The PDK used here is ASAP7 with modified .lib files: the timing, capacitance and power values were changed, while the .lef, .gds and wire RC files are unchanged. All results below are for the modified .lib, and differ from what the original PDK gives.

## config.mk

```make
export PLATFORM = asap7
export DESIGN_NAME = vga_pattern_engine
export DESIGN_NICKNAME = d
export VERILOG_FILES = /design/src/rtl/vga_pkg.sv /design/src/rtl/vga_timing.sv /design/src/rtl/vga_pattern_engine.sv
export SDC_FILE = /design/constraint.sdc
export NUM_CORES = 1
export LEC_CHECK = 0
export ABC_AREA = 1
export BC_NLDM_LIB_FILES = /design/modified/asap7sc7p5t_AO_RVT_FF_nldm_211120.lib /design/modified/asap7sc7p5t_INVBUF_RVT_FF_nldm_220122.lib /design/modified/asap7sc7p5t_OA_RVT_FF_nldm_211120.lib /design/modified/asap7sc7p5t_SIMPLE_RVT_FF_nldm_211120.lib /design/modified/asap7sc7p5t_SEQ_RVT_FF_nldm_220123.lib
export BUFFER_PORTS_ARGS = -buffer_cell BUFx2_ASAP7_75t_R
export CORE_MARGIN = 1
export CORE_UTILIZATION = 33
export CORNER = BC
export CTS_BUF_LIST = BUFx2_ASAP7_75t_R BUFx4_ASAP7_75t_R BUFx8_ASAP7_75t_R
export CTS_CLUSTER_DIAMETER = 50
export DETAILED_ROUTE_END_ITERATION = 8
export PLACE_DENSITY = 0.61
export SLEW_MARGIN = 20
export SYNTH_ARGS = -nofsm -noshare
export SYNTH_HDL_FRONTEND = slang
export SYNTH_SLANG_ARGS = --single-unit
```

## constraint.sdc

```tcl
# times in ps, capacitances in fF
create_clock -name i_clk_25 -period 220 [get_ports i_clk_25]
set_input_delay 44 -clock i_clk_25 [delete_from_list [all_inputs] [get_ports i_clk_25]]
set_output_delay 44 -clock i_clk_25 [all_outputs]
set_load 1 [all_outputs]
```

## src/rtl/vga_pkg.sv

```systemverilog
// rtl/vga_pkg.sv - shared mode type, default 640x480 timing and bar palette
package vga_pkg;

  typedef enum logic [1:0] {
    VBARS   = 2'd0,
    HBARS   = 2'd1,
    CHECKER = 2'd2,
    SOLID   = 2'd3
  } mode_e;

  localparam int DEF_H_ACTIVE = 640;
  localparam int DEF_H_FP     = 16;
  localparam int DEF_H_SYNC   = 96;
  localparam int DEF_H_BP     = 48;
  localparam int DEF_V_ACTIVE = 480;
  localparam int DEF_V_FP     = 10;
  localparam int DEF_V_SYNC   = 2;
  localparam int DEF_V_BP     = 33;

  // {R,G,B} on/off flags for a bar index; bit 2 drives red, bit 0 blue
  function automatic logic [2:0] bar_color(input logic [2:0] idx);
    logic [2:0] c;
    case (idx)
      3'd0:    c = 3'b000;
      3'd1:    c = 3'b001;
      3'd2:    c = 3'b010;
      3'd3:    c = 3'b011;
      3'd4:    c = 3'b100;
      3'd5:    c = 3'b101;
      3'd6:    c = 3'b110;
      default: c = 3'b111;
    endcase
    return c;
  endfunction

endpackage

```

## src/rtl/vga_timing.sv

```systemverilog
// rtl/vga_timing.sv - raster counters with active, sync and frame-boundary decode
module vga_timing
  import vga_pkg::*;
#(
  parameter int H_ACTIVE = DEF_H_ACTIVE,
  parameter int H_FP     = DEF_H_FP,
  parameter int H_SYNC   = DEF_H_SYNC,
  parameter int H_BP     = DEF_H_BP,
  parameter int V_ACTIVE = DEF_V_ACTIVE,
  parameter int V_FP     = DEF_V_FP,
  parameter int V_SYNC   = DEF_V_SYNC,
  parameter int V_BP     = DEF_V_BP,
  parameter int HW       = $clog2(H_ACTIVE + H_FP + H_SYNC + H_BP),
  parameter int VW       = $clog2(V_ACTIVE + V_FP + V_SYNC + V_BP)
) (
  input  logic          i_clk,
  input  logic          i_rst,
  output logic [HW-1:0] o_h_cnt,
  output logic [VW-1:0] o_v_cnt,
  output logic          o_active,
  output logic          o_hs_n,
  output logic          o_vs_n,
  output logic          o_frame_first,
  output logic          o_frame_end
);

  localparam int H_TOTAL = H_ACTIVE + H_FP + H_SYNC + H_BP;
  localparam int V_TOTAL = V_ACTIVE + V_FP + V_SYNC + V_BP;

  logic [HW-1:0] r_h_cnt;
  logic [VW-1:0] r_v_cnt;
  logic          w_h_last;
  logic          w_v_last;

  assign w_h_last = (r_h_cnt == HW'(H_TOTAL - 1));
  assign w_v_last = (r_v_cnt == VW'(V_TOTAL - 1));

  // Pixel counter runs every clock; line counter steps on each line wrap
  always_ff @(posedge i_clk) begin
    if (i_rst) begin
      r_h_cnt <= '0;
      r_v_cnt <= '0;
    end else if (w_h_last) begin
      r_h_cnt <= '0;
      r_v_cnt <= w_v_last ? '0 : r_v_cnt + 1'b1;
    end else begin
      r_h_cnt <= r_h_cnt + 1'b1;
    end
  end

  assign o_h_cnt       = r_h_cnt;
  assign o_v_cnt       = r_v_cnt;
  assign o_active      = (r_h_cnt < HW'(H_ACTIVE)) && (r_v_cnt < VW'(V_ACTIVE));
  assign o_hs_n        = !((r_h_cnt >= HW'(H_ACTIVE + H_FP)) &&
                           (r_h_cnt <  HW'(H_ACTIVE + H_FP + H_SYNC)));
  assign o_vs_n        = !((r_v_cnt >= VW'(V_ACTIVE + V_FP)) &&
                           (r_v_cnt <  VW'(V_ACTIVE + V_FP + V_SYNC)));
  assign o_frame_first = (r_h_cnt == '0) && (r_v_cnt == '0);
  assign o_frame_end   = w_h_last && w_v_last;

endmodule

```

## src/rtl/vga_pattern_engine.sv

```systemverilog
// rtl/vga_pattern_engine.sv - VGA timing plus run-time selectable test patterns
module vga_pattern_engine
  import vga_pkg::*;
#(
  parameter int H_ACTIVE   = DEF_H_ACTIVE,
  parameter int H_FP       = DEF_H_FP,
  parameter int H_SYNC     = DEF_H_SYNC,
  parameter int H_BP       = DEF_H_BP,
  parameter int V_ACTIVE   = DEF_V_ACTIVE,
  parameter int V_FP       = DEF_V_FP,
  parameter int V_SYNC     = DEF_V_SYNC,
  parameter int V_BP       = DEF_V_BP,
  parameter int NUM_BARS   = 8,
  parameter int COLOR_W    = 8,
  parameter int CHECK_LOG2 = 5
) (
  input  logic                   i_clk_25,
  input  logic                   i_rst,
  input  logic [1:0]             i_mode,
  input  logic [3*COLOR_W-1:0]   i_solid_rgb,
  output logic                   o_hsync,
  output logic                   o_vsync,
  output logic                   o_video_on,
  output logic                   o_synch,
  output logic [COLOR_W-1:0]     o_red,
  output logic [COLOR_W-1:0]     o_green,
  output logic [COLOR_W-1:0]     o_blue,
  output logic                   o_frame_start,
  output logic [15:0]            o_frame_count
);

  localparam int H_TOTAL = H_ACTIVE + H_FP + H_SYNC + H_BP;
  localparam int V_TOTAL = V_ACTIVE + V_FP + V_SYNC + V_BP;
  localparam int HW      = $clog2(H_TOTAL);
  localparam int VW      = $clog2(V_TOTAL);

  logic [HW-1:0]          w_h_cnt;
  logic [VW-1:0]          w_v_cnt;
  logic                   w_active;
  logic                   w_hs_n;
  logic                   w_vs_n;
  logic                   w_frame_first;
  logic                   w_frame_end;
  logic [3*COLOR_W-1:0]   w_pix;

  mode_e                  r_act_mode;
  logic [3*COLOR_W-1:0]   r_act_rgb;
  logic                   r_hsync;
  logic                   r_vsync;
  logic                   r_video_on;
  logic [3*COLOR_W-1:0]   r_pix;
  logic                   r_frame_start;
  logic [15:0]            r_frame_count;

  vga_timing #(
    .H_ACTIVE (H_ACTIVE),
    .H_FP     (H_FP),
    .H_SYNC   (H_SYNC),
    .H_BP     (H_BP),
    .V_ACTIVE (V_ACTIVE),
    .V_FP     (V_FP),
    .V_SYNC   (V_SYNC),
    .V_BP     (V_BP),
    .HW       (HW),
    .VW       (VW)
  ) u_timing (
    .i_clk         (i_clk_25),
    .i_rst         (i_rst),
    .o_h_cnt       (w_h_cnt),
    .o_v_cnt       (w_v_cnt),
    .o_active      (w_active),
    .o_hs_n        (w_hs_n),
    .o_vs_n        (w_vs_n),
    .o_frame_first (w_frame_first),
    .o_frame_end   (w_frame_end)
  );

  // Bar number mod 8 by counting constant boundaries ceil(k*span/NUM_BARS);
  // the 3-bit counter wraps so bars beyond 8 reuse the palette
  function automatic logic [2:0] bar_index(input int pos, input int span);
    logic [2:0] bar;
    bar = 3'd0;
    for (int k = 1; k < NUM_BARS; k++) begin
      if (pos >= (k * span + NUM_BARS - 1) / NUM_BARS) bar = bar + 3'd1;
    end
    return bar;
  endfunction

  function automatic logic [3*COLOR_W-1:0] expand(input logic [2:0] f);
    return {{COLOR_W{f[2]}}, {COLOR_W{f[1]}}, {COLOR_W{f[0]}}};
  endfunction

  // Mode and solid colour take effect only at the last pixel of a frame
  always_ff @(posedge i_clk_25) begin
    if (i_rst) begin
      r_act_mode <= VBARS;
      r_act_rgb  <= '0;
    end else if (w_frame_end) begin
      r_act_mode <= mode_e'(i_mode);
      r_act_rgb  <= i_solid_rgb;
    end
  end

  // Pattern mux for the current counter position; blank outside the active area
  always_comb begin
    w_pix = '0;
    case (r_act_mode)
      VBARS:   w_pix = expand(bar_color(bar_index(int'(w_h_cnt), H_ACTIVE)));
      HBARS:   w_pix = expand(bar_color(bar_index(int'(w_v_cnt), V_ACTIVE)));
      CHECKER: w_pix = (w_h_cnt[CHECK_LOG2] ^ w_v_cnt[CHECK_LOG2]) ? '1 : '0;
      SOLID:   w_pix = r_act_rgb;
    endcase
    if (!w_active) w_pix = '0;
  end

  // Single output register stage so sync, blank and colour stay aligned
  always_ff @(posedge i_clk_25) begin
    if (i_rst) begin
      r_hsync       <= 1'b1;
      r_vsync       <= 1'b1;
      r_video_on    <= 1'b0;
      r_pix         <= '0;
      r_frame_start <= 1'b0;
      r_frame_count <= '0;
    end else begin
      r_hsync       <= w_hs_n;
      r_vsync       <= w_vs_n;
      r_video_on    <= w_active;
      r_pix         <= w_pix;
      r_frame_start <= w_frame_first;
      if (w_frame_first) r_frame_count <= r_frame_count + 16'd1;
    end
  end

  assign o_hsync       = r_hsync;
  assign o_vsync       = r_vsync;
  assign o_video_on    = r_video_on;
  assign o_synch       = 1'b0;
  assign o_red         = r_pix[3*COLOR_W-1:2*COLOR_W];
  assign o_green       = r_pix[2*COLOR_W-1:COLOR_W];
  assign o_blue        = r_pix[COLOR_W-1:0];
  assign o_frame_start = r_frame_start;
  assign o_frame_count = r_frame_count;

endmodule
```

## asap7_excerpts/config.mk

```make
# From asap7/config.mk (excerpt)
# The design's config.mk overrides what is set with ?=.
export DONT_USE_CELLS          = *x1p*_ASAP7* *xp*_ASAP7*
export DONT_USE_CELLS          += SDF* ICG*
export MIN_ROUTING_LAYER       ?= M2
export MIN_CLK_ROUTING_LAYER   ?= M4
export MAX_ROUTING_LAYER       ?= M7
```

## asap7_excerpts/tech.lef

```lef
# From asap7/lef/asap7_tech_1x_201209.lef (excerpt)
LAYER M1
  TYPE ROUTING ;
  DIRECTION VERTICAL ;
  PITCH 0.036 ;
  WIDTH 0.018 ;
END M1
LAYER M2
  TYPE ROUTING ;
  DIRECTION HORIZONTAL ;
  WIDTH 0.018 ;
  PITCH 0.045 0.036 ;
END M2
LAYER M3
  TYPE ROUTING ;
  DIRECTION VERTICAL ;
  PITCH 0.036 ;
  WIDTH 0.018 ;
END M3
LAYER M4
  TYPE ROUTING ;
  DIRECTION HORIZONTAL ;
  PITCH 0.048 ;
  WIDTH 0.024 ;
END M4
LAYER M5
  TYPE ROUTING ;
  DIRECTION VERTICAL ;
  PITCH 0.048 ;
  WIDTH 0.024 ;
END M5
LAYER M6
  TYPE ROUTING ;
  DIRECTION HORIZONTAL ;
  PITCH 0.064 ;
  WIDTH 0.032 ;
END M6
LAYER M7
  TYPE ROUTING ;
  DIRECTION VERTICAL ;
  PITCH 0.064 ;
  WIDTH 0.032 ;
  TYPE ROUTING ;
  DIRECTION VERTICAL ;
END M7
# From asap7/lef/asap7sc7p5t_28_R_1x_220121a.lef (excerpt)
SITE asap7sc7p5t
  CLASS CORE ;
  SIZE 0.054 BY 0.270 ;
END asap7sc7p5t
```

## asap7_excerpts/setRC.tcl

```tcl
# From asap7/setRC.tcl (excerpt)
# Resistance in kohm and capacitance in fF, per um of wire. Final timing uses extracted values instead.
set_layer_rc -layer M2 -resistance 4.62311E-02 -capacitance 1.84542E-01
set_layer_rc -layer M3 -resistance 3.63251E-02 -capacitance 1.53955E-01
set_layer_rc -layer M4 -resistance 2.03083E-02 -capacitance 1.89434E-01
set_layer_rc -layer M5 -resistance 1.93005E-02 -capacitance 1.71593E-01
set_layer_rc -layer M6 -resistance 1.18619E-02 -capacitance 1.76146E-01
set_layer_rc -layer M7 -resistance 1.25311E-02 -capacitance 1.47030E-01
set_wire_rc -signal -resistance 3.23151E-02 -capacitance 1.73323E-01
set_wire_rc -clock -resistance 5.13971E-02 -capacitance 1.44549E-01
```

## asap7_excerpts/modified/cells.lib

```liberty
/* modified .lib: these are not the original PDK's values */
/* Excerpt of the modified library that the flow read. It holds, for a selection of cell families,
   the type with the most total area after synthesis of run 1. Some cells of the worst setup path
   after layout of run 1 are included. Some of that path's arcs have their delay table, with only
   the index points near the path's slews and loads. Of an arc's conditions, only those that set its
   delay on the path are kept. The other tables are samples, cut to their first index points. All
   files have the units and conditions of the first. Everything else is left out. */
/* /design/modified/asap7sc7p5t_AO_RVT_FF_nldm_211120.lib (modified) */
library (asap7sc7p5t_AO_RVT_FF_nldm_211120) {
  delay_model : table_lookup;
  capacitive_load_unit (1,ff);
  leakage_power_unit : "1pW";
  time_unit : "1ps";
  voltage_unit : "1V";
  nom_voltage : 0.77;
  lu_table_template (delay_template_7x7_x1) {
    variable_1 : input_net_transition;
    variable_2 : total_output_net_capacitance;
  }
  power_lut_template (power_template_7x7_x1) {
    variable_1 : input_transition_time;
    variable_2 : total_output_net_capacitance;
  }
  cell (AO21x1_ASAP7_75t_R) {
    area : 0.08748;
    pin (Y) {
      direction : output;
      function : "(A1 * A2) + (B)";
      timing () {
        related_pin : "B";
        timing_sense : positive_unate;
        timing_type : combinational;
        when : "(!A1 * A2)";
        cell_rise (delay_template_7x7_x1) {
          index_1 ("5, 10");
          index_2 ("0.72, 1.44");
          values ( \
            "10.6533, 12.852", \
            "12.1868, 14.3566" \
          );
        }
      }
    }
    pin (A1) {
      direction : input;
      capacitance : 0.558007;
      rise_capacitance : 0.558007;
      fall_capacitance : 0.550437;
    }
    pin (A2) {
      direction : input;
      capacitance : 0.570756;
      rise_capacitance : 0.570756;
      fall_capacitance : 0.570601;
    }
    pin (B) {
      direction : input;
      capacitance : 0.571017;
      rise_capacitance : 0.564136;
      fall_capacitance : 0.571017;
    }
  }
  cell (AOI21x1_ASAP7_75t_R) {
    area : 0.11664;
    leakage_power () {
      value : 151.89;
    }
    pin (Y) {
      direction : output;
      function : "(!A1 * !B) + (!A2 * !B)";
      internal_power () {
        related_pin : "B";
        when : "(!A1 * !A2)";
        rise_power (power_template_7x7_x1) {
          index_1 ("5, 10, 20");
          index_2 ("0.36, 0.72, 1.44");
          values ( \
            "0.506688, 0.514148, 0.521901", \
            "0.498161, 0.5023, 0.509601", \
            "0.504783, 0.506264, 0.50892" \
          );
        }
      }
    }
    pin (A1) {
      direction : input;
      capacitance : 1.11581;
      rise_capacitance : 1.10095;
      fall_capacitance : 1.11581;
    }
    pin (A2) {
      direction : input;
      capacitance : 0.980793;
      rise_capacitance : 0.979956;
      fall_capacitance : 0.980793;
    }
    pin (B) {
      direction : input;
      capacitance : 1.11746;
      rise_capacitance : 1.11746;
      fall_capacitance : 1.11522;
    }
  }
}
/* /design/modified/asap7sc7p5t_INVBUF_RVT_FF_nldm_220122.lib (modified) */
library (asap7sc7p5t_INVBUF_RVT_FF_nldm_211120) {
  lu_table_template (delay_template_7x7_x1) {
    variable_1 : input_net_transition;
    variable_2 : total_output_net_capacitance;
  }
  cell (BUFx2_ASAP7_75t_R) {
    area : 0.0729;
    leakage_power () {
      value : 89.588;
    }
    pin (Y) {
      direction : output;
      function : "A";
    }
    pin (A) {
      direction : input;
      capacitance : 0.461634;
      rise_capacitance : 0.461634;
      fall_capacitance : 0.461365;
    }
  }
  cell (BUFx6f_ASAP7_75t_R) {
    area : 0.1458;
    pin (Y) {
      direction : output;
      function : "A";
      timing () {
        related_pin : "A";
        timing_sense : positive_unate;
        timing_type : combinational;
        cell_rise (delay_template_7x7_x1) {
          index_1 ("20, 40, 80");
          index_2 ("5.76, 11.52, 23.04");
          values ( \
            "20.5701, 24.1089, 30.674", \
            "24.8307, 28.4581, 35.0209", \
            "30.4071, 34.1556, 40.7287" \
          );
        }
      }
    }
    pin (A) {
      direction : input;
      capacitance : 1.06653;
      rise_capacitance : 1.06653;
      fall_capacitance : 1.0637;
    }
  }
  cell (INVx1_ASAP7_75t_R) {
    area : 0.04374;
    leakage_power () {
      value : 51.5336;
    }
    pin (Y) {
      direction : output;
      function : "!A";
      timing () {
        related_pin : "A";
        timing_sense : negative_unate;
        timing_type : combinational;
        cell_rise (delay_template_7x7_x1) {
          index_1 ("10, 20");
          index_2 ("0.72, 1.44, 2.88");
          values ( \
            "6.41468, 8.50924, 12.2106", \
            "8.42575, 11.208, 15.5921" \
          );
        }
      }
    }
    pin (A) {
      direction : input;
      capacitance : 0.587996;
      rise_capacitance : 0.587963;
      fall_capacitance : 0.587996;
    }
  }
}
/* /design/modified/asap7sc7p5t_OA_RVT_FF_nldm_211120.lib (modified) */
library (asap7sc7p5t_OA_RVT_FF_nldm_211120) {
  lu_table_template (delay_template_7x7_x1) {
    variable_1 : input_net_transition;
    variable_2 : total_output_net_capacitance;
  }
  cell (OA21x2_ASAP7_75t_R) {
    area : 0.10206;
    leakage_power () {
      value : 139.704;
    }
    pin (Y) {
      direction : output;
      function : "(A1 * B) + (A2 * B)";
      timing () {
        related_pin : "A1";
        timing_sense : positive_unate;
        timing_type : combinational;
        cell_rise (delay_template_7x7_x1) {
          index_1 ("5, 10, 20");
          index_2 ("1.44, 2.88");
          values ( \
            "16.5691, 19.25", \
            "18.1173, 20.7988", \
            "21.0857, 23.7396" \
          );
        }
      }
    }
    pin (A1) {
      direction : input;
      capacitance : 0.581256;
      rise_capacitance : 0.573513;
      fall_capacitance : 0.581256;
    }
    pin (A2) {
      direction : input;
      capacitance : 0.609581;
      rise_capacitance : 0.609581;
      fall_capacitance : 0.609516;
    }
    pin (B) {
      direction : input;
      capacitance : 0.598142;
      rise_capacitance : 0.598142;
      fall_capacitance : 0.591497;
    }
  }
}
/* /design/modified/asap7sc7p5t_SIMPLE_RVT_FF_nldm_211120.lib (modified) */
library (asap7sc7p5t_SIMPLE_RVT_FF_nldm_250407) {
  lu_table_template (delay_template_7x7) {
    variable_1 : input_net_transition;
    variable_2 : total_output_net_capacitance;
  }
  power_lut_template (power_template_7x7) {
    variable_1 : input_transition_time;
    variable_2 : total_output_net_capacitance;
  }
  cell (AND2x2_ASAP7_75t_R) {
    area : 0.08748;
    pin (Y) {
      direction : output;
      function : "(A * B)";
      timing () {
        related_pin : "A";
        timing_sense : positive_unate;
        timing_type : combinational;
        cell_rise (delay_template_7x7) {
          index_1 ("5, 10, 20");
          index_2 ("1.44, 2.88");
          values ( \
            "14.0734, 16.4832", \
            "15.0128, 17.4203", \
            "16.6892, 19.1095" \
          );
        }
      }
    }
    pin (A) {
      direction : input;
      capacitance : 0.588148;
      rise_capacitance : 0.588148;
      fall_capacitance : 0.576405;
    }
    pin (B) {
      direction : input;
      capacitance : 0.600091;
      rise_capacitance : 0.599185;
      fall_capacitance : 0.600091;
    }
  }
  cell (AND3x1_ASAP7_75t_R) {
    area : 0.08748;
    cell_leakage_power : 98.0131;
    leakage_power () {
      value : 98.0131;
    }
    pin (Y) {
      direction : output;
      function : "(A * B * C)";
      timing () {
        related_pin : "A";
        timing_sense : positive_unate;
        timing_type : combinational;
        cell_rise (delay_template_7x7) {
          index_1 ("20, 40");
          index_2 ("0.72, 1.44");
          values ( \
            "19.0527, 21.5536", \
            "22.3294, 24.8554" \
          );
        }
      }
      internal_power () {
        related_pin : "C";
        rise_power (power_template_7x7) {
          index_1 ("5, 10");
          index_2 ("0.72, 1.44, 2.88");
          values ( \
            "0.539566, 0.554219, 0.571901", \
            "0.523656, 0.538151, 0.555888" \
          );
        }
      }
    }
    pin (A) {
      direction : input;
      capacitance : 0.679455;
      rise_capacitance : 0.678519;
      fall_capacitance : 0.679455;
    }
    pin (B) {
      direction : input;
      capacitance : 0.636945;
      rise_capacitance : 0.636945;
      fall_capacitance : 0.625327;
    }
    pin (C) {
      direction : input;
      capacitance : 0.671234;
      rise_capacitance : 0.671234;
      fall_capacitance : 0.658817;
    }
  }
  cell (AND3x4_ASAP7_75t_R) {
    area : 0.20412;
    pin (Y) {
      direction : output;
      function : "(A * B * C)";
      timing () {
        related_pin : "A";
        timing_sense : positive_unate;
        timing_type : combinational;
        cell_rise (delay_template_7x7) {
          index_1 ("5, 10, 20");
          index_2 ("2.88, 5.76, 11.52");
          values ( \
            "18.1502, 20.9845, 25.6898", \
            "19.4651, 22.2981, 26.9983", \
            "22.1221, 24.9437, 29.64" \
          );
        }
      }
    }
    pin (A) {
      direction : input;
      capacitance : 1.12867;
      rise_capacitance : 1.12656;
      fall_capacitance : 1.12867;
    }
    pin (B) {
      direction : input;
      capacitance : 1.08234;
      rise_capacitance : 1.08234;
      fall_capacitance : 1.04877;
    }
    pin (C) {
      direction : input;
      capacitance : 1.11924;
      rise_capacitance : 1.11924;
      fall_capacitance : 1.08451;
    }
  }
  cell (NAND2x1_ASAP7_75t_R) {
    area : 0.08748;
    cell_leakage_power : 102.232;
    leakage_power () {
      value : 102.232;
    }
    pin (Y) {
      direction : output;
      function : "(!A) + (!B)";
      timing () {
        related_pin : "A";
        timing_sense : negative_unate;
        timing_type : combinational;
        cell_rise (delay_template_7x7) {
          index_1 ("5, 10, 20");
          index_2 ("0.72, 1.44");
          values ( \
            "11.0896, 13.9528", \
            "13.4334, 16.3137", \
            "17.5808, 21.008" \
          );
        }
      }
    }
    pin (A) {
      direction : input;
      capacitance : 0.873974;
      rise_capacitance : 0.873974;
      fall_capacitance : 0.846701;
    }
    pin (B) {
      direction : input;
      capacitance : 0.875246;
      rise_capacitance : 0.873941;
      fall_capacitance : 0.875246;
    }
  }
  cell (NOR2x1_ASAP7_75t_R) {
    area : 0.08748;
    cell_leakage_power : 66.9744;
    leakage_power () {
      value : 66.9744;
    }
    pin (Y) {
      direction : output;
      function : "(!A * !B)";
      timing () {
        related_pin : "A";
        timing_sense : negative_unate;
        timing_type : combinational;
        cell_rise (delay_template_7x7) {
          index_1 ("5, 10");
          index_2 ("0.72, 1.44, 2.88");
          values ( \
            "9.88478, 12.6369, 18.0196", \
            "11.6603, 14.5002, 19.9099" \
          );
        }
      }
    }
    pin (A) {
      direction : input;
      capacitance : 0.926024;
      rise_capacitance : 0.894838;
      fall_capacitance : 0.926024;
    }
    pin (B) {
      direction : input;
      capacitance : 0.938561;
      rise_capacitance : 0.938561;
      fall_capacitance : 0.936895;
    }
  }
  cell (OR4x1_ASAP7_75t_R) {
    area : 0.10206;
    cell_leakage_power : 82.631;
    leakage_power () {
      value : 82.631;
    }
    pin (Y) {
      direction : output;
      function : "(A) + (B) + (C) + (D)";
      timing () {
        related_pin : "A";
        timing_sense : positive_unate;
        timing_type : combinational;
        cell_rise (delay_template_7x7) {
          index_1 ("5, 10, 20");
          index_2 ("0.72, 1.44");
          values ( \
            "13.8954, 16.7644", \
            "15.8808, 18.7532", \
            "18.6176, 21.5473" \
          );
        }
      }
    }
    pin (A) {
      direction : input;
      capacitance : 0.762039;
      rise_capacitance : 0.762039;
      fall_capacitance : 0.760241;
    }
    pin (B) {
      direction : input;
      capacitance : 0.711828;
      rise_capacitance : 0.698487;
      fall_capacitance : 0.711828;
    }
    pin (C) {
      direction : input;
      capacitance : 0.710307;
      rise_capacitance : 0.695613;
      fall_capacitance : 0.710307;
    }
    pin (D) {
      direction : input;
      capacitance : 0.731314;
      rise_capacitance : 0.715337;
      fall_capacitance : 0.731314;
    }
  }
  cell (TIELOx1_ASAP7_75t_R) {
    area : 0.04374;
    cell_leakage_power : 1.62782;
    leakage_power () {
      value : 1.62782;
    }
    pin (L) {
      direction : output;
      function : "0";
    }
  }
  cell (XOR2x2_ASAP7_75t_R) {
    area : 0.16038;
    cell_leakage_power : 335.944;
    leakage_power () {
      value : 335.944;
    }
    pin (Y) {
      direction : output;
      function : "(A * !B) + (!A * B)";
      timing () {
        related_pin : "A";
        timing_sense : non_unate;
        timing_type : combinational;
        cell_rise (delay_template_7x7) {
          index_1 ("5, 10, 20");
          index_2 ("1.44, 2.88, 5.76");
          values ( \
            "32.1551, 35.7538, 41.8799", \
            "34.1977, 37.8021, 43.927", \
            "37.7499, 41.3574, 47.4861" \
          );
        }
      }
    }
    pin (A) {
      direction : input;
      capacitance : 0.776744;
      rise_capacitance : 0.716601;
      fall_capacitance : 0.776744;
    }
    pin (B) {
      direction : input;
      capacitance : 0.843757;
      rise_capacitance : 0.843757;
      fall_capacitance : 0.838656;
    }
  }
}
/* /design/modified/asap7sc7p5t_SEQ_RVT_FF_nldm_220123.lib (modified) */
library (asap7sc7p5t_SEQ_RVT_FF_nldm_220123) {
  lu_table_template (delay_template_7x7) {
    variable_1 : input_net_transition;
    variable_2 : total_output_net_capacitance;
  }
  power_lut_template (passive_power_template_7x1) {
    variable_1 : input_transition_time;
  }
  cell (DFFHQNx1_ASAP7_75t_R) {
    area : 0.2916;
    leakage_power () {
      value : 220.019;
    }
    pin (QN) {
      direction : output;
      function : "IQN";
      timing () {
        related_pin : "CLK";
        timing_sense : non_unate;
        timing_type : rising_edge;
        cell_fall (delay_template_7x7) {
          index_1 ("20, 40, 80");
          index_2 ("0.72, 1.44");
          values ( \
            "39.7425, 43.6361", \
            "44.0286, 47.9102", \
            "49.6648, 53.5497" \
          );
        }
      }
    }
    pin (CLK) {
      direction : input;
      capacitance : 0.412388;
      rise_capacitance : 0.408785;
      fall_capacitance : 0.412388;
      internal_power () {
        when : "(!D * !QN)";
        fall_power (passive_power_template_7x1) {
          index_1 ("5, 10, 20");
          values ( \
            "1.38688, 1.37569, 1.36572" \
          );
        }
      }
    }
    pin (D) {
      direction : input;
      capacitance : 0.490866;
      rise_capacitance : 0.490866;
      fall_capacitance : 0.489212;
    }
    ff (IQN,IQNN) {
      clocked_on : "CLK";
      next_state : "!D";
    }
  }
}
```

The following results are with the modified .lib, not the original.
; ---- The excerpt's cells in the synthesized netlist of run 1
[synth_cell_usage]
columns = cell_type, n, area_um2
row1 = DFFHQNx1, 90, 26.244
row2 = AOI21x1, 56, 6.532
row3 = AND3x1, 63, 5.511
row4 = INVx1, 107, 4.680
row5 = AND2x2, 49, 4.287
row6 = AO21x1, 47, 4.112
row7 = NOR2x1, 35, 3.062
row8 = NAND2x1, 25, 2.187
row9 = OA21x2, 19, 1.939
row10 = BUFx2, 16, 1.166
row11 = XOR2x2, 6, 0.962
row12 = BUFx6f, 5, 0.729
row13 = OR4x1, 3, 0.306
row14 = AND3x4, 1, 0.204
row15 = TIELOx1, 1, 0.044
row16 = types not in the excerpt (17), 55, 6.371
row17 = total, 578, 68.336

; ---- Cell delays on the worst setup path of the routed design of run 1
; Loads are pin plus wire capacitance. Wire resistance can move a delay away from a plain table lookup.
[layout_launch]
kind = reg-to-reg
launch_clk_at_ps = 58.4
[layout_arcs]
columns = cell_type, arc, edge_in_out, wire_delay_in_ps, in_slew_ps, fanout, load_cap_fF, cell_delay_ps, out_arrival_ps
row1 = DFFHQNx1, CLK->QN, rise->fall, 0.0, 24.4, 2, 1.37, 44.2, 102.6
row2 = INVx1, A->Y, fall->rise, 0.1, 18.4, 2, 1.36, 10.4, 113.1
row3 = AND3x1, C->Y, rise->rise, 0.1, 12.6, 2, 1.97, 21.4, 134.6
row4 = AND3x4, A->Y, rise->rise, 0.2, 15.9, 2, 1.51, 19.7, 154.4
row5 = AND3x2, A->Y, rise->rise, 0.2, 7.9, 6, 7.43, 29.2, 183.8
row6 = BUFx6f, A->Y, rise->rise, 0.6, 28.1, 19, 17.07, 25.9, 210.4
row7 = AND3x1, A->Y, rise->rise, 7.4, 35.6, 1, 0.74, 21.7, 239.4
row8 = AO21x1, B->Y, rise->rise, 0.1, 9.2, 1, 0.72, 11.9, 251.4
row9 = AND2x2, A->Y, rise->rise, 0.1, 8.4, 1, 0.67, 13.4, 264.9
[layout_path_end]
arrival_ps = 265.0
t_required_ps = 271.6
slack_ps = 6.7

The following results are with the modified .lib, not the original.
==> metrics.yaml, run 1 <==
vias: 4922
critPathMaxFanout: 19
end_kind: "flop"
avgSynthCellArea_um2: 0.118
wl_per_cell_um: 1.71
wl_m2_um: 537
hp-class: "in -> reg"
tightest_slew_ps: 67.1
grt_use_total: 0.0626
io_buffers: 71
drc_errors: 0
postPlaceCellArea_um2: 77.4
viasPerCell: 6.29
netlist_area_um2: 68.3
top_layer_used: "M5"
syn_nets: 606
coreArea_um2: 206
drive_gt1_frac: 0.324
grt-ovfl-total: 0
maxSlewHeadroom: 0.790
ant_nets: 0
drv_cap: 0
critPathLaunchType: "flop"
report.final.setup_viol: 0
skew_ps: 3.92
die_y_um: 16.4
ys_warn_count: 1
clock.fmax_ghz: 4.69
critPathMaxStageDelay_ps: 44
wl_m4_um: 120
crit_top_cell: "AND3x1"
fin_crit_ps: 213
power_density_nw_per_um2: 20200
path_clk_slew_ps: 24
cts.path.max_buffers: 2
cts-root-buf: "BUFx4"
cts_buffers: 9
synth_seq_cells: 90
p_total_mw: 1.62
path_cells: "INVx1 > AND3x1 > AND3x4 > AND3x2 > BUFx6f > AND3x1 > AO21x1 > AND2x2"
hold_depth: 2
io_pins: 73
drt_first_pass_iters: 4
p_leak_nw: 79.6
grt_pass1_vias: 4827
cts.sinks: 90
final_common_cell: "INVx1"
grt_start_max_net_pins: 31
hold_viol: 0
finalWirelength_um: 1340
route.m3.wl_um: 648
vdd_drop_max_v: 0.00522
num_rows: 53
place_inst: 761
grt_setup_unrepaired: "no"
worstPathRequired_ps: 272
crit_path_top_delay_cell: "DFFHQNx1"
area_delta_synth_final_pct: 17.2
status: "finished, final reports clean"
antenna_cells: 0
htreeDepth: 3
final_cell_mix: "INVx1, DFFHQNx1, BUFx2"
critical_path_class: "reg -> reg"
clkLatencyLatePin_ps: 59
ys_seq_area_frac: 0.384
fin_nets: 699
gp_congestion: 0.553
cts_tree: "done"
first_iter_violations: 49
fp.dieW_um: 16.4
post_synth_num_cell_types: 32
dpl.hpwl_um: 1020
grt_pass1_wl_um: 2200
reg2reg_depth: 8
syn_inst: 578
dieArea_um2: 269
start_util: 0.332
worstPathArrival_ps: 265
maxSlewViolCount: 0
final.period_utilization: 0.970
setup_tns_ps: 0
stdcell_count: 782
design_area_um2: 80.1
## worst paths after layout
| check | slack [ps] | from | to |
|---|---|---|---|
| worst max-delay path | 7 | u_timing.o_h_cnt[2] | r_act_rgb[19] |
| worst min register to register | 44 | o_frame_count[6] | o_frame_count[6] |
| worst min-delay path | 9 | i_rst | u_timing.o_v_cnt[9] |
| worst max register to register | 7 | u_timing.o_h_cnt[2] | r_act_rgb[19] |
## kinds of logic (layout without fill, tap and decap cells)
group                  Yosys count  count (layout)  share of synthesized area
AO/OA/AOI/OAI                  146             146                      0.229
XOR/XNOR                         7               7                     0.0164
other                            1               1                   0.000640
AND/OR/NAND/NOR                197             197                      0.262
buffers and inverters          137             235                      0.107
flip-flops                      90              90                      0.384
## through the flow
| step | hold WS [ps] | setup WS (ps) | util |
|---|---|---|---|
| 6_report | 9.03 | 6.69 | 0.390 |
| 5_1_grt | 5.44 | 0.0203 | 0.390 |
| 4_1_cts | 6.85 | 1.23 | 0.387 |
| 3_5_place_dp | 42.7 | 0.950 | 0.377 |
| 3_3_place_gp | 42.0 | 4.73 | 0.377 |
| 2_1_floorplan | 40.5 | 4.49 | - |
## Yosys cell counts
master / count / area, µm²
INVx3: 1 / 0.0729
INVx1: 107 / 4.68
OA21x2: 19 / 1.94
NAND2x1: 25 / 2.19
OAI21x1: 9 / 1.05
OA211x2: 10 / 1.17
NAND2x2: 1 / 0.146
INVx2: 1 / 0.0583
XNOR2x2: 1 / 0.160
AOI211x1: 3 / 0.525
BUFx3: 7 / 0.612
XOR2x2: 6 / 0.962
BUFx2: 16 / 1.17
OR3x1: 2 / 0.175
AOI21x1: 56 / 6.53
OR5x1: 2 / 0.233
NOR2x1: 35 / 3.06
NOR2x2: 1 / 0.146
AND5x1: 3 / 0.350
AND3x1: 63 / 5.51
DFFHQNx1: 90 / 26.2
AND2x4: 1 / 0.146
AND3x4: 1 / 0.204
OR4x1: 3 / 0.306
AO21x1: 47 / 4.11
TIELOx1: 1 / 0.0437
BUFx6f: 5 / 0.729
NOR3x1: 1 / 0.160
AOI221x1: 1 / 0.204
AND4x1: 10 / 1.02
AND2x2: 49 / 4.29
AO221x1: 1 / 0.146
## area by class of cell
cell class / count / area, µm²
inverters: 109 / 4.83
well taps: 106 / 3.09
flip-flops and latches: 90 / 26.2
multi-input cells: 350 / 34.8
clock inverters: 7 / 1.17
repair buffers: 110 / 9.00
tie cells: 1 / 0.0437
clock buffers: 9 / 0.919
fillers: 995 / 125
## power breakdown
group	leakage, nW	total, mW	internal, mW	switching, mW
sequential	21.5	1.17	1.17	0.00211
clock	1.74	0.372	0.157	0.215
combinational	56.3	0.0713	0.0373	0.0340
## flip-flops by register name, summed over array words and instances, names as in the netlist
| register | count |
|---|---|
| r_act_rgb | 24 |
| o_frame_count | 16 |
| u_timing.o_h_cnt | 10 |
| o_vsync | 1 |
| r_pix | 24 |
| o_hsync | 1 |
| r_act_mode | 2 |
| o_video_on | 1 |
| u_timing.o_v_cnt | 10 |
| o_frame_start | 1 |
## metal layers
metal / vias to the layer above / track usage
M2: 2614 / 0.137
M4: 32 / 0.0247
M6: 0 / 0
M5: 0 / 0.0175
M3: 221 / 0.126
M1: 2055 / -
M7: - / 0
## worst max-delay path, delay by kind of cell, from the launching register on
family	cells	cell delay [ps]
AO/OA/AOI/OAI	1	12
buffers and inverters	2	36
flip-flops	1	44
AND/OR/NAND/NOR	5	105
## what timing repair did
item	in CTS	in global routing
setup buffers	0	5
gates resized for setup	0	3
hold buffers	0	0
setup endpoints to repair	0	28
Note: power is estimated with default switching activity, not from simulation.
==> run 2: changes to the inputs <==
ABC_AREA = default   (was 1)
CORE_UTILIZATION = 50   (was 33)
PLACE_DENSITY = 0.81   (was 0.61)
The following results are with the modified .lib, not the original.
==> metrics.yaml, run 2 <==
num_rows: 41
ys_seq_area_frac: 0.419
clock.fmax_ghz: 3.62
path_cells: "OR5x1 > OR5x1 > OR5x2 > BUFx6f > NAND2x1 > OA211x2"
finalWirelength_um: 1170
start_util: 0.509
final_common_cell: "DFFHQNx1"
final.period_utilization: 1.26
drv_cap: 0
critPathLaunchType: "flop"
pwr-share-seq: 0.728
crit_top_cell: "OR5x1"
crit_path_top_delay_cell: "OR5x2"
cts-root-buf: "BUFx4"
use_m2: 0.172
fin_nets: 639
cts.sinks: 90
end_kind: "flop"
synthMostInstantiatedCell: "DFFHQNx1"
swShare: 0.136
avgSynthCellArea_um2: 0.132
synth_seq_cells: 90
status: "finished with violations"
vdd_drop_max_v: 0.0137
io_pins: 73
report.final.setup_viol: 59
grt_pass1_vias: 4474
gp_congestion: 0.535
reg2reg_depth: 6
htreeDepth: 3
first_iter_violations: 76
critical_path_buf_inv_count: 1
synthTopCellsByArea: "DFFHQNx1, OR3x1, OA211x2"
drive_gt1_frac: 0.453
critPathMaxFanout: 10
path_clk_slew_ps: 23
power_density_nw_per_um2: 20500
setup_tns_ps: -2249
violations: "negative setup slack"
grt_pass1_wl_um: 1900
tightest_slew_ps: 68.8
area_delta_synth_final_pct: 25.9
syn_nets: 504
netlist_area_um2: 62.7
dieArea_um2: 174
skew_ps: 3.95
syn_inst: 476
critPathMaxStageDelay_ps: 60
grt_setup_unrepaired: "yes"
fp.dieW_um: 13.2
critical_path_class: "reg -> reg"
grt_start_max_net_pins: 55
cts_buffers: 9
final_cell_mix: "DFFHQNx1, BUFx3, BUFx2"
fin_ws_ps: -56.6
post_synth_num_cell_types: 32
place_inst: 653
grt-ovfl-total: 0
wl_per_cell_um: 1.67
async_flop_share: 0
drt_first_pass_iters: 4
maxSlewHeadroom: 0.785
m4_usage: 0.0292
power_frac_comb: 0.049
cp.depth: 6
worstPathArrival_ps: 325
stdcell_count: 698
vias: 4591
grt_use_total: 0.0813
cts.path.max_buffers: 2
cts_tree: "done"
clkPwrFrac: 0.223
crit_family: "simple AND/OR/NAND/NOR gates"
dpl.hpwl_um: 842
synth_top_area_frac: 0.419
p_sw_mw: 0.220
synth_flop_cell: "DFFHQNx1"
hp-class: "in -> reg"
fin_crit_ps: 277
ys_warn_count: 1
fillCellCount: 616
hold_viol: 0
die_y_um: 13.2
antenna_cells: 0
synth.top_cells.by_count: "DFFHQNx1, INVx1, OR3x1"
top_usage_layer: "M2"
hold_depth: 2
io_buffers: 71
yosys.area.top_type: "DFFHQNx1"
grt_use_m3: 0.168
worstPathRequired_ps: 268
clkLatencyLatePin_ps: 57
intPower_mw: 1.40
p_leak_nw: 77.4
viasPerCell: 6.58
drc_errors: 0
maxSlewViolCount: 0
coreArea_um2: 123
ant_nets: 0
run 2: cell count changes after synthesis, sizes merged, moves of 20 or more:
cell	before	now
INV	109	58
AOI21	56	10
OR3	2	42
AND3	64	27
AO21	47	13
AND2	50	17
NOR2	36	15
OA211	10	30
run 2: power by group through the flow:
stage | Combinational [mW] | Sequential (mW) | Clock (mW)
after global routing | 0.0834 | 1.18 | 0.381
final | 0.0799 | 1.18 | 0.360
after detailed placement | 0.0786 | 1.23 | 0
after global placement | 0.0779 | 1.23 | 0
after floorplan | 0.0444 | 1.23 | 0
after CTS | 0.0804 | 1.18 | 0.363
run 2: final cells by class:
type,count,area [µm²],share of cell area
multi-input combinational,282,30.7,0.390
sequential,90,26.2,0.333
timing repair buffer,169,15.2,0.192
inverter,58,2.58,0.0327
tap,82,2.39,0.0303
clock buffer,11,1.27,0.0161
clock inverter,5,0.423,0.00536
tie,1,0.0437,0.000555
run 2: routing by layer:
layer | vias to the layer above | wire length [µm]
M1 | 1885 | -
M2 | 2439 | 444
M3 | 212 | 588
M4 | 55 | 91
M5 | 0 | 42
M6 | 0 | 0
M7 | - | 0
run 2: cell families after synthesis:
group	synth area share
xor gates and xnor gates	0.0333
AOI/OAI and AO/OA	0.199
adders and majority gates	0.00209
other	0.000698
DFF	0.419
buffers and inverters	0.0994
and+or+nand+nor	0.247
run 2: path summary, 6_finish.rpt:
| path | from | endpoint | slack, ps |
|---|---|---|---|
| worst max-delay path | u_timing.o_h_cnt[0] | r_act_rgb[7] | -57 |
| worst min-delay path | i_solid_rgb[18] | r_act_rgb[18] | 7 |
| worst max register to register | u_timing.o_h_cnt[0] | r_act_rgb[7] | -57 |
| worst min register to register | o_frame_count[14] | o_frame_count[14] | 41 |
run 2: stage by stage:
step	hold slack (ps)	worst slack [ps]	cell area, µm²	utilization	power, mW
floorplan	39.7	-95.2	63.9	-	1.27
global placement	41.0	-59.2	73.5	0.597	1.30
detailed placement	41.6	-63.6	73.5	0.597	1.30
CTS	5.37	-53.6	76.8	0.624	1.62
global route	2.12	-61.6	78.9	0.641	1.64
finish	6.83	-56.6	78.9	0.641	1.62
run 2: worst reg2reg max path, delay by kind of cell, from the launching register on:
| kind | cells | stage delay [ps] |
|---|---|---|
| AO/OA/AOI/OAI | 1 | 22 |
| buffers and inverters | 1 | 29 |
| AND/OR/NAND/NOR | 4 | 172 |
| flip-flops | 1 | 45 |
run 2: what timing repair did:
action / in CTS / in global routing
hold buffers: 1 / 0
hold endpoints to repair: 1 / 0
gates cloned: 4 / 0
setup buffers: 9 / 16
endpoints found under the setup margin: 54 / 64
resized for setup: 15 / 17
pin swaps: 11 / 20
==> run 3: changes to the inputs <==
ABC_AREA = 1   (was default)
PLACE_DENSITY = 0.8   (was 0.81)
The following results are with the modified .lib, not the original.
==> metrics.yaml, run 3 (synthesized netlist as in run 1, its figures left out) <==
status: "finished, final reports clean"
finalWirelength_um: 1210
io_pins: 73
path_cells: "NOR2x2 > AND4x1 > AND2x2 > NAND2x2 > BUFx6f > AO21x1 > AND2x2"
critical_path_class: "reg -> reg"
worstPathRequired_ps: 270
die_y_um: 13.7
place_inst: 746
vdd_drop_max_v: 0.00702
coreArea_um2: 135
crit_top_cell: "AND2x2"
fp.dieW_um: 13.7
final_cell_mix: "INVx1, DFFHQNx1, BUFx2"
final.period_utilization: 0.960
post-route-util: 0.583
grt_pass1_wl_um: 2050
drc_errors: 0
path_clk_slew_ps: 21
first_iter_violations: 110
start_util: 0.505
grt-ovfl-total: 0
gp_congestion: 0.598
grt_use_total: 0.0817
critPathMaxStageDelay_ps: 59
cts.sinks: 90
skew_ps: 4.10
io_buffers: 71
worstPathArrival_ps: 261
final_common_cell: "INVx1"
crit_path_top_delay_cell: "DFFHQNx2"
cts_buffers: 9
design_area_um2: 79.0
grt_setup_unrepaired: "no"
vias: 4865
dpl.hpwl_um: 959
dieArea_um2: 187
htreeDepth: 3
ant_nets: 0
tightest_slew_ps: 65.3
critPathMaxFanout: 16
cts-root-buf: "BUFx4"
num_rows: 43
clkLatencyLatePin_ps: 57
drv_cap: 0
hold_viol: 0
maxSlewViolCount: 0
viasPerCell: 6.38
grt_start_max_net_pins: 25
end_kind: "flop"
clock.fmax_ghz: 4.74
wl_per_cell_um: 1.59
fin_nets: 699
stdcell_count: 762
antenna_cells: 0
hp-class: "in -> reg"
setup_tns_ps: 0
fin_crit_ps: 211
area_delta_synth_final_pct: 15.5
power_density_nw_per_um2: 20200
postPlaceCellArea_um2: 77.3
cts_tree: "done"
maxSlewHeadroom: 0.796
grt_pass1_vias: 4666
report.final.setup_viol: 0
ff2ff_setup_slack_ps: 9
cts.path.max_buffers: 2
drt_first_pass_iters: 4
critPathLaunchType: "flop"
drive_gt1_frac: 0.324
p_leak_nw: 79.3
-- run 3: cell types whose count changed in the layout (fill, tap and decap cells not counted), moves of 9 or more --
cell,before,now
INVx1,56,107
AOI21x1,10,56
BUFx3,74,33
OR3x1,40,2
AND3x1,27,62
AO21x1,13,47
AND2x2,17,49
NOR2x1,14,35
OA211x2,30,10
OA21x2,2,19
BUFx6f,18,6
OAI21x1,18,9
OAI22x1,9,0
-- run 3: per-layer routing --
layer,vias to the layer above,GRT usage,wire [µm]
M1,2055,-,-
M2,2550,0.180,485
M3,211,0.163,593
M4,49,0.0227,89
M5,0,0.0332,46
M6,0,0,0
M7,-,0,0
-- run 3: through the flow --
step                total power [mW]  worst slack [ps]  hold slack, ps
global route                    1.62             0.652            8.63
floorplan                       1.27              4.49            40.5
finish                          1.59              8.83            12.0
CTS                             1.60              3.15            9.82
global placement                1.29              6.62            41.9
detailed placement              1.29              1.92            42.3
-- run 3: cell type report --
type / instances / area (µm²)
inverter: 109 / 4.83
clock inverter: 4 / 0.292
timing repair buffer: 110 / 8.94
clock buffer: 12 / 1.34
tap: 86 / 2.51
fill: 690 / 56.5
multi-input combinational: 350 / 34.7
tie: 1 / 0.0437
sequential: 90 / 26.3
-- run 3: report_power, final --
part           switching, mW  internal [mW]  leakage [nW]
combinational         0.0331         0.0373          56.4
clock                  0.173          0.174          1.37
sequential           0.00208           1.17          21.6
total                  0.209           1.38          79.3
-- run 3: repair_timing --
action | CTS | global route
hold buffers | 0 | 0
setup buffers | 0 | 0
gates resized for setup | 0 | 3
endpoints found under the setup margin | 0 | 23
-- run 3: final timing paths --
check / from / endpoint / depth (start not counted)
hold reg to reg: o_frame_count[6] / o_frame_count[6] / 1
setup / recovery: u_timing.o_v_cnt[3] / r_act_rgb[21] / 7
setup reg to reg: u_timing.o_v_cnt[3] / r_act_rgb[21] / 7
hold / removal: i_solid_rgb[8] / r_act_rgb[8] / 3
-- run 3: critical path, delay by kind of cell, from the launching register on --
kind / cells / cell delay [ps]
compound gates: 1 / 17
simple gates: 5 / 99
buf+inv: 1 / 25
flops: 1 / 59
